### src/rtl/gpio_in_cond_pkg.sv
// Shared constants and helpers for the GPIO pad-side input conditioning block.
package gpio_in_cond_pkg;

  localparam int unsigned GPIO_WIDTH_DEF = 16;
  localparam int unsigned DEBOUNCE_W_DEF = 8;

  // IRQ_POL encodings
  localparam logic EDGE_RISE = 1'b0;
  localparam logic EDGE_FALL = 1'b1;

  // An update event carries the new stable value; it matches the selected polarity when it
  // equals the level the edge moves towards.
  function automatic logic edge_hit(input logic new_level, input logic pol);
    return (pol == EDGE_RISE) ? new_level : ~new_level;
  endfunction

endpackage

### src/rtl/gpio_db_bit.sv
// One GPIO input bit: two-flop synchroniser, debounce counter and stable-value update pulse.
module gpio_db_bit
  import gpio_in_cond_pkg::*;
#(
  parameter int unsigned DEBOUNCE_W = DEBOUNCE_W_DEF
) (
  input  logic                  HCLK,
  input  logic                  HRESETn,
  input  logic                  pad_i,
  input  logic [DEBOUNCE_W-1:0] db_limit_i,
  output logic                  sync_o,
  output logic                  stable_o,
  output logic                  update_o
);

  localparam logic [DEBOUNCE_W-1:0] CntOne = DEBOUNCE_W'(1);

  logic                  sync1_q;
  logic                  sync2_q;
  logic                  stable_q, stable_d;
  logic [DEBOUNCE_W-1:0] cnt_q, cnt_d;
  logic                  mismatch;
  logic                  update;

  assign mismatch = sync2_q ^ stable_q;
  // >= lets a limit lowered mid-count take effect at once; cnt never passes the limit.
  assign update   = mismatch && (cnt_q >= db_limit_i);

  always_comb begin
    stable_d = stable_q;
    cnt_d    = cnt_q;
    if (!mismatch) begin
      cnt_d = '0;
    end else if (update) begin
      stable_d = sync2_q;
      cnt_d    = '0;
    end else begin
      cnt_d = cnt_q + CntOne;
    end
  end

  always_ff @(posedge HCLK or negedge HRESETn) begin
    if (!HRESETn) begin
      sync1_q  <= 1'b0;
      sync2_q  <= 1'b0;
      stable_q <= 1'b0;
      cnt_q    <= '0;
    end else begin
      sync1_q  <= pad_i;
      sync2_q  <= sync1_q;
      stable_q <= stable_d;
      cnt_q    <= cnt_d;
    end
  end

  assign sync_o   = sync2_q;
  assign stable_o = stable_q;
  assign update_o = update;

endmodule

### src/rtl/gpio_in_cond.sv
// GPIO pad conditioning: output pass-through, synchronised/debounced inputs, edge interrupts.
// Optional GPIO_IRQ_BOTH_EDGE_EN adds IRQ_BOTH for per-bit both-edge interrupts.
module gpio_in_cond
  import gpio_in_cond_pkg::*;
#(
  parameter int unsigned GPIO_WIDTH = GPIO_WIDTH_DEF,
  parameter int unsigned DEBOUNCE_W = DEBOUNCE_W_DEF
) (
  input  logic                  HCLK,
  input  logic                  HRESETn,
  input  logic [GPIO_WIDTH-1:0] DIR,
  input  logic [GPIO_WIDTH-1:0] WDATA,
  output logic [GPIO_WIDTH-1:0] RDATA,
  input  logic [GPIO_WIDTH-1:0] PAD_IN,
  output logic [GPIO_WIDTH-1:0] PAD_OUT,
  output logic [GPIO_WIDTH-1:0] PAD_OE,
  input  logic [DEBOUNCE_W-1:0] DB_LIMIT,
  input  logic [GPIO_WIDTH-1:0] IRQ_EN,
  input  logic [GPIO_WIDTH-1:0] IRQ_POL,
`ifdef GPIO_IRQ_BOTH_EDGE_EN
  input  logic [GPIO_WIDTH-1:0] IRQ_BOTH,
`endif
  input  logic [GPIO_WIDTH-1:0] IRQ_CLR,
  output logic [GPIO_WIDTH-1:0] IRQ_PEND,
  output logic                  IRQ
);

  logic [GPIO_WIDTH-1:0] sync;
  logic [GPIO_WIDTH-1:0] stable;
  logic [GPIO_WIDTH-1:0] update;
  logic [GPIO_WIDTH-1:0] pol_hit;
  logic [GPIO_WIDTH-1:0] any_edge;
  logic [GPIO_WIDTH-1:0] irq_set;
  logic [GPIO_WIDTH-1:0] pend_q, pend_d;

  for (genvar i = 0; i < GPIO_WIDTH; i++) begin : g_bit
    gpio_db_bit #(
      .DEBOUNCE_W (DEBOUNCE_W)
    ) u_db (
      .HCLK       (HCLK),
      .HRESETn    (HRESETn),
      .pad_i      (PAD_IN[i]),
      .db_limit_i (DB_LIMIT),
      .sync_o     (sync[i]),
      .stable_o   (stable[i]),
      .update_o   (update[i])
    );
  end

  assign PAD_OUT = WDATA;
  assign PAD_OE  = DIR;
  assign RDATA   = (DIR & WDATA) | (~DIR & stable);

`ifdef GPIO_IRQ_BOTH_EDGE_EN
  assign any_edge = IRQ_BOTH;
`else
  assign any_edge = '0;
`endif

  always_comb begin
    pol_hit = '0;
    for (int unsigned i = 0; i < GPIO_WIDTH; i++) begin
      pol_hit[i] = edge_hit(sync[i], IRQ_POL[i]);
    end
  end

  // Output bits never raise events, but their debounce state keeps tracking the pad.
  assign irq_set = update & ~DIR & (pol_hit | any_edge);
  // Set wins over a clear in the same cycle.
  assign pend_d  = (pend_q & ~IRQ_CLR) | irq_set;

  always_ff @(posedge HCLK or negedge HRESETn) begin
    if (!HRESETn) begin
      pend_q <= '0;
    end else begin
      pend_q <= pend_d;
    end
  end

  assign IRQ_PEND = pend_q;
  assign IRQ      = |(pend_q & IRQ_EN);

endmodule
### config.mk
export PLATFORM = asap7
export DESIGN_NAME = gpio_in_cond
export DESIGN_NICKNAME = d
export VERILOG_FILES = /design/src/rtl/gpio_in_cond_pkg.sv /design/src/rtl/gpio_db_bit.sv /design/src/rtl/gpio_in_cond.sv
export SDC_FILE = /design/constraint.sdc
export NUM_CORES = 1
export LEC_CHECK = 0
export BUFFER_PORTS_ARGS = -buffer_cell BUFx3_ASAP7_75t_R
export CORE_MARGIN = 1
export CORE_UTILIZATION = 59
export CORNER = TC
export CTS_CLUSTER_DIAMETER = 20
export DETAILED_ROUTE_END_ITERATION = 10
export PLACE_DENSITY = 0.93
export SYNTH_ARGS = -nofsm -noshare
export SYNTH_HDL_FRONTEND = slang
export SYNTH_SLANG_ARGS = --single-unit
export TNS_END_PERCENT = 5
### constraint.sdc
# times in ps, capacitances in fF
create_clock -name HCLK -period 280 [get_ports HCLK]
set_input_delay 56 -clock HCLK [delete_from_list [all_inputs] [get_ports HCLK]]
set_output_delay 56 -clock HCLK [all_outputs]
set_load 2 [all_outputs]
==> results of run 1 <==
-- what timing repair did --
item                                    CTS  global route
resized for setup                         3             1
endpoints found under the setup margin   12            21
hold buffers                             85             6
endpoints found under the hold margin    50             6
pin swaps                                11             3
setup buffers                             4             3
-- layout make-up --
class / count / area [sq um]
clock buffers: 20 / 3.89
clock inverters: 12 / 2.29
fillers: 1118 / 65.9
inverters: 87 / 3.83
multi-input cells: 756 / 83.0
flip-flops and latches: 192 / 72.8
well taps: 122 / 3.56
tie cells: 192 / 8.40
repair buffers: 361 / 31.2
-- power groups by stage --
stage	clock, mW	combinational [mW]	sequential, mW
after global placement	0	0.829	0.851
final	0.657	0.877	0.845
after detailed placement	0	0.848	0.855
after floorplan	0	0.606	0.878
after global routing	0.680	0.913	0.852
after CTS	0.658	0.868	0.841
-- metrics by stage --
stage | cells | area [sq um] | hold slack [ps]
2_1_floorplan | 1294 | 174 | 34.8
3_3_place_gp | 1612 | 195 | 46.7
3_5_place_dp | 1612 | 195 | 47.3
4_1_cts | 1733 | 208 | 0.354
5_1_grt | 1742 | 209 | 0.355
6_report | 1742 | 209 | 2.87
-- logic make-up after synthesis --
logic type,count (synthesis)
xor gates and xnor gates,97
other,1
buffers and inverters,154
and+or+nand+nor,380
adders and majority gates,11
DFF,192
AOI/OAI and AO/OA,268
-- flip-flops by register name (all words and copies together) (netlist names) --
| signal | flops |
|---|---|
| IRQ_PEND | 16 |
| g_bit.u_db.cnt_q | 128 |
| g_bit.u_db.stable_o | 16 |
| g_bit.u_db.sync1_q | 16 |
| g_bit.u_db.sync_o | 16 |
-- layout by cell type, fill, tap and decap left out, drive strengths merged --
cell and instances:
BUF 381, OA21 36, AND5 5, OAI21 32, DFFASRHQN 192, AOI21 6, AO32 6, AND2 54
OR4 28, AO22 8, XOR2 67, CKINVDC 4, AND3 86, OA211 59, XNOR2 30, NOR2 35
INV 95, TIEHI 192, OAI22 10, OR2 49, AND4 1, OA222 6, OA22 36, MAJ 11
AO221 22, OR3 52, AO21 47, NAND2 70
-- critical path, delay by kind of cell, from the launching register on --
kind	cells	cell delay, ps
AO/OA/AOI/OAI	1	31
buffers and inverters	2	37
flip-flops	1	62
AND/OR/NAND/NOR	2	85
-- metal layers --
metal	vias to the layer above	wire length, um	share of wire, %	global-route usage (%)
M7	-	0	0	0.0652
M6	0	0	0	0
M5	0	124	3.5	2.95
M4	125	484	14	3.36
M3	1010	1860	52	26.5
M2	6951	1100	31	27.6
M1	4648	-	-	-
-- worst min-delay path by stage --
stage	end	slack, ps
6_report	IRQ_PEND[5]$_DFF_PN0_	3
5_1_grt	IRQ_PEND[5]$_DFF_PN0_	0.4
4_1_cts	g_bit[13].u_db.sync1_q$_DFF_PN0_	0.4
3_5_place_dp	g_bit[0].u_db.sync_o$_DFF_PN0_	47
3_3_place_gp	g_bit[13].u_db.sync_o$_DFF_PN0_	47
2_1_floorplan	IRQ_PEND[0]$_DFF_PN0_	35
==> flow_metrics.tcl, run 1 <==
set metrics [dict create \
    max_stage_delay_ps 62 \
    clk_pin_slew_worst_paths_ps 19 \
    worstSetupPathType "reg2out" \
    cts.path.max_buffers 2 \
    hp-class "in2reg" \
    cts_tree "built" \
    seq_area_frac_synth_pct 43.9 \
    rsz0062_at_grt "true" \
    layout_setup_ws_ps -80.0 \
    crit_chain "INVx1 > AO22x2 > OR4x1 > OR4x1 > BUFx3" \
    die_h_um 18.8 \
    outcome "complete, but fails checks" \
    path_common_cell "OR4x1" \
    final_util_pct 76.0 \
    synth-compound-area-share_pct 19.2 \
    reg2reg_from "g_bit[5].u_db.cnt_q[2]$_DFF_PN0_" \
    switching_share_pct 35.4 \
    synth_top_area_cell "DFFASRHQNx1" \
    ctsRootBufferMaster "BUFx4" \
    syn_area_sq_um 166 \
    power_density_nw_per_um2 11400 \
    drtIter0Drc 366 \
    vias 12700 \
    num_antenna_cells 0 \
    layout_min_cycle_time_ps 360 \
    drcViolationCount 0 \
    synth-simple-area-share_pct 20.6 \
    grt_remaining_overflow 0 \
    finalPower_mw 2.38 \
    hold_violations 0 \
    ys.flop_type "DFFASRHQNx1" \
    seq_power_share_pct 35.5 \
    endpoint "IRQ" \
    slew_headroom_pct 59.5 \
    io_buffers 170 \
    ir_drop_v 0.00733 \
    grt_start_max_net_pins 65 \
    synth_top_area_share_pct 43.9 \
    tns_ps -121 \
    reg2reg_slack_ps -5 \
    ff2ff_path_depth 5 \
    synth_comb_area_leader "simple AND/OR/NAND/NOR gates" \
    dp_hpwl_um 2410 \
    async_flop_share_pct 100 \
    postRouteAntennaNets 0 \
    synthCells 1103 \
    synthToLayoutAreaGrowth_pct 26.1 \
    power.leakage_nw 163 \
    dieArea_sq_um 352 \
    finalMaxSlewViolations 0 \
    arrival_ps 304 \
    dp_slack_ps -15.5 \
    power.switching_uw 844 \
    setup_viol 12 \
    maxCapViolCount 0 \
    core_sq_um 275 \
    max_freq_mhz 2780 \
    drive_gt1_share_pct 46.6 \
    hp-start "DIR[5]" \
    firstDrtPassIters 4 \
    crit_path_end_kind "output pin" \
    die-width_um 18.8 \
    synth_xor_area_share_pct 9.44 \
    slowest_stage "DFFASRHQNx1" \
    clkPwrFrac_pct 27.6 \
    ios 171 \
    pwr-share-comb_pct 36.9 \
    clkSinkCount 192 \
    crit_path_start_kind "register" \
    globalplace.congestion 0.580 \
    final_nets 1713 \
    final.setup_skew_ps 6.58 \
    start_util_pct 60.3 \
    wl_per_cell_um 2.05 \
    whs_path_depth 3 \
    numCtsBuffers 17 \
    num_rows 61 \
    yosysWarnings 1 \
    worstReg2RegEnd "g_bit[5].u_db.cnt_q[7]$_DFF_PN0_" \
    syn_area_per_cell_sq_um 0.150 \
    synthMostInstantiatedCell "DFFASRHQNx1" \
    track_usage_pct 12.3 \
    ys_types 33 \
    fin_crit_sh_pct 129 \
    p_int_mw 1.54 \
    required_ps 224 \
    h-tree-depth 4 \
    worstMarginPinSlew_ps 130 \
    grt_pass1_vias 11900 \
    synthAdderAreaFrac_pct 0.871 \
    insertion_delay_ps 88 \
    violations "setup timing" \
    worst-path-max-fanout 2 \
    synth-seq-cells 192 \
    drt-vias-per-instance 7.31 \
    synth_area_leaders "DFFASRHQNx1 (44%), XOR2x2 (6.5%), OA211x2 (4.2%)" \
    startpoint "IRQ_PEND[13]$_DFF_PN0_" \
    synthTopCellsByCount "DFFASRHQNx1 (192), INVx1 (87), AND3x1 (70), NAND2x1 (70), XOR2x2 (67)" \
    totalWireLength_um 3570 \
    grt_pass1_wl_um 5690 \
]
No activity file was read; power rests on OpenSTA's default activity.
==> inputs of run 2 (changes only) <==
- CELL_PAD_IN_SITES_DETAIL_PLACEMENT: not set -> 1
- CELL_PAD_IN_SITES_GLOBAL_PLACEMENT: not set -> 1
- CORE_UTILIZATION: 59 -> 48
==> run 2 against run 1 <==
- the flow still finishes with violations (setup timing)
- cell area increased by 0.91%
- clock-buffer cell count fell by 1
- critical path depth stayed put
- worst setup slack worse by 6.9 ps
- power increased by 0.40%
- hold slack gained 5.1 ps
- critical path type unchanged
- critical endpoint unchanged
- highest routed layer is now M7
==> flow_metrics.tcl, run 2 (same netlist as run 1, synthesis figures left out) <==
set metrics [dict create \
    final.setup_skew_ps 6.71 \
    numCtsBuffers 17 \
    num_rows 68 \
    fin_crit_sh_pct 131 \
    m2_usage_pct 24.9 \
    ios 171 \
    grt_pass1_wl_um 6520 \
    final_nets 1730 \
    synthToLayoutAreaGrowth_pct 27.2 \
    layout_min_cycle_time_ps 367 \
    required_ps 224 \
    fillers 2469 \
    drtIter0Drc 306 \
    h-tree-depth 4 \
    die-width_um 20.6 \
    num_antenna_cells 0 \
    totalWireLength_um 4150 \
    reg2reg_from "g_bit[5].u_db.cnt_q[1]$_DFF_PN0_" \
    die_h_um 20.6 \
    drcViolationCount 0 \
    outcome "complete, but fails checks" \
    final_common_cell "BUFx3" \
    layout_setup_ws_ps -87.0 \
    power_density_nw_per_um2 11300 \
    hp-start "DIR[6]" \
    use_m4_pct 2.48 \
    firstDrtPassIters 4 \
    worstSetupPathType "reg2out" \
    cts_tree "built" \
    max_freq_mhz 2730 \
    grt_pass1_vias 12700 \
    dp_hpwl_um 2750 \
    dp_slack_ps -18.9 \
    ir_drop_v 0.00415 \
    multiInputGateArea_sq_um 82.9 \
    cts.path.max_buffers 2 \
    vias 13100 \
    final_util_pct 62.0 \
    largest_register_ffs 128 \
    rsz0062_at_grt "true" \
    io_buffers 170 \
    slew_headroom_pct 40.9 \
    startpoint "IRQ_PEND[7]$_DFF_PN0_" \
    power.leakage_nw 165 \
    gr-usage-m3_pct 26.6 \
    finalMaxSlewViolations 0 \
    drt-vias-per-instance 7.41 \
    layout_common_cells "BUFx3 (263), DFFASRHQNx1 (192), TIEHIx1 (192)" \
    worst-path-max-fanout 2 \
    hp-class "in2reg" \
    insertion_delay_ps 91 \
    core_sq_um 340 \
    maxCapViolCount 0 \
    grt_start_max_net_pins 45 \
    start_util_pct 48.7 \
    crit_path_end_kind "output pin" \
    crit_path_start_kind "register" \
    worstMarginPinSlew_ps 189 \
    wl_per_cell_um 2.34 \
    top_usage_layer "M3" \
    hold_slack_ps 8.00 \
    ctsRootBufferMaster "BUFx4" \
    dieArea_sq_um 423 \
    tns_ps -165 \
    clkSinkCount 192 \
    postRouteAntennaNets 0 \
    arrival_ps 311 \
    violations "setup timing" \
    grt_remaining_overflow 0 \
    drive_gt1_share_pct 47.2 \
    finalPower_mw 2.39 \
    regArea_sq_um 72.8 \
    hold_violations 0 \
    clk_pin_slew_worst_paths_ps 19 \
    setup_viol 15 \
    globalplace.congestion 0.560 \
    largest-register "g_bit.u_db.cnt_q" \
    track_usage_pct 11.8 \
]
[run 2: changes by cell type in the layout (fill, tap and decap cells not counted), sizes merged]
cell / previous run / this run
INV: 95 / 96
BUF: 381 / 397
[run 2: cell type report]
type                            count  area share [%]
Multi-Input combinational cell    756            39.4
Sequential cell                   192            34.5
Timing Repair Buffer              378            15.6
Tie cell                          192            3.98
Tap cell                          136            1.88
Inverter                           87            1.83
Clock buffer                       19            1.73
Clock inverter                     13            1.09
[run 2: worst paths after layout]
check                                                        end  slack, ps  cells past startpoint
worst max-delay path                                         IRQ        -87                      5
worst min-delay path                       IRQ_PEND[6]$_DFF_PN0_          8                      4
worst max register to register  g_bit[5].u_db.cnt_q[7]$_DFF_PN0_         -2                      5
worst min register to register   g_bit[14].u_db.sync_o$_DFF_PN0_         41                      1
max in group asynchronous        g_bit[1].u_db.sync1_q$_DFF_PN0_        184                      3
min in group asynchronous       g_bit[2].u_db.cnt_q[6]$_DFF_PN0_          9                      3
[run 2: power breakdown]
group / internal (mW) / switching [mW]
clock: 0.300 / 0.345
sequential: 0.707 / 0.140
combinational: 0.519 / 0.379
total: 1.53 / 0.863
[run 2: what timing repair did]
item,in CTS,in global routing
hold buffers,94,0
setup buffers,4,3
endpoints found under the setup margin,16,28
pin swaps,14,12
hold endpoints to repair,74,0
gates resized for setup,4,3
gates cloned,0,0
[run 2: metal layers]
layer,up-vias,part of all wire (%),routed length (um)
M7,-,0.072,3
M1,4683,-,-
M6,2,0,0
M4,149,9.5,392
M3,921,54,2250
M2,7384,33,1370
M5,2,3.2,134
[run 2: metrics by stage]
stage | instance area, sq um | std cells
after floorplan | 174 | 1294
after global placement | 197 | 1640
after detailed placement | 197 | 1640
after CTS | 210 | 1770
after global routing | 211 | 1773
final | 211 | 1773
[run 2: worst max-delay path: stages, from the launching register on]
cell,delay (ps)
DFFASRHQNx1,65
INVx2,17
AO22x1,29
OR4x1,42
OR4x1,42
BUFx3,25
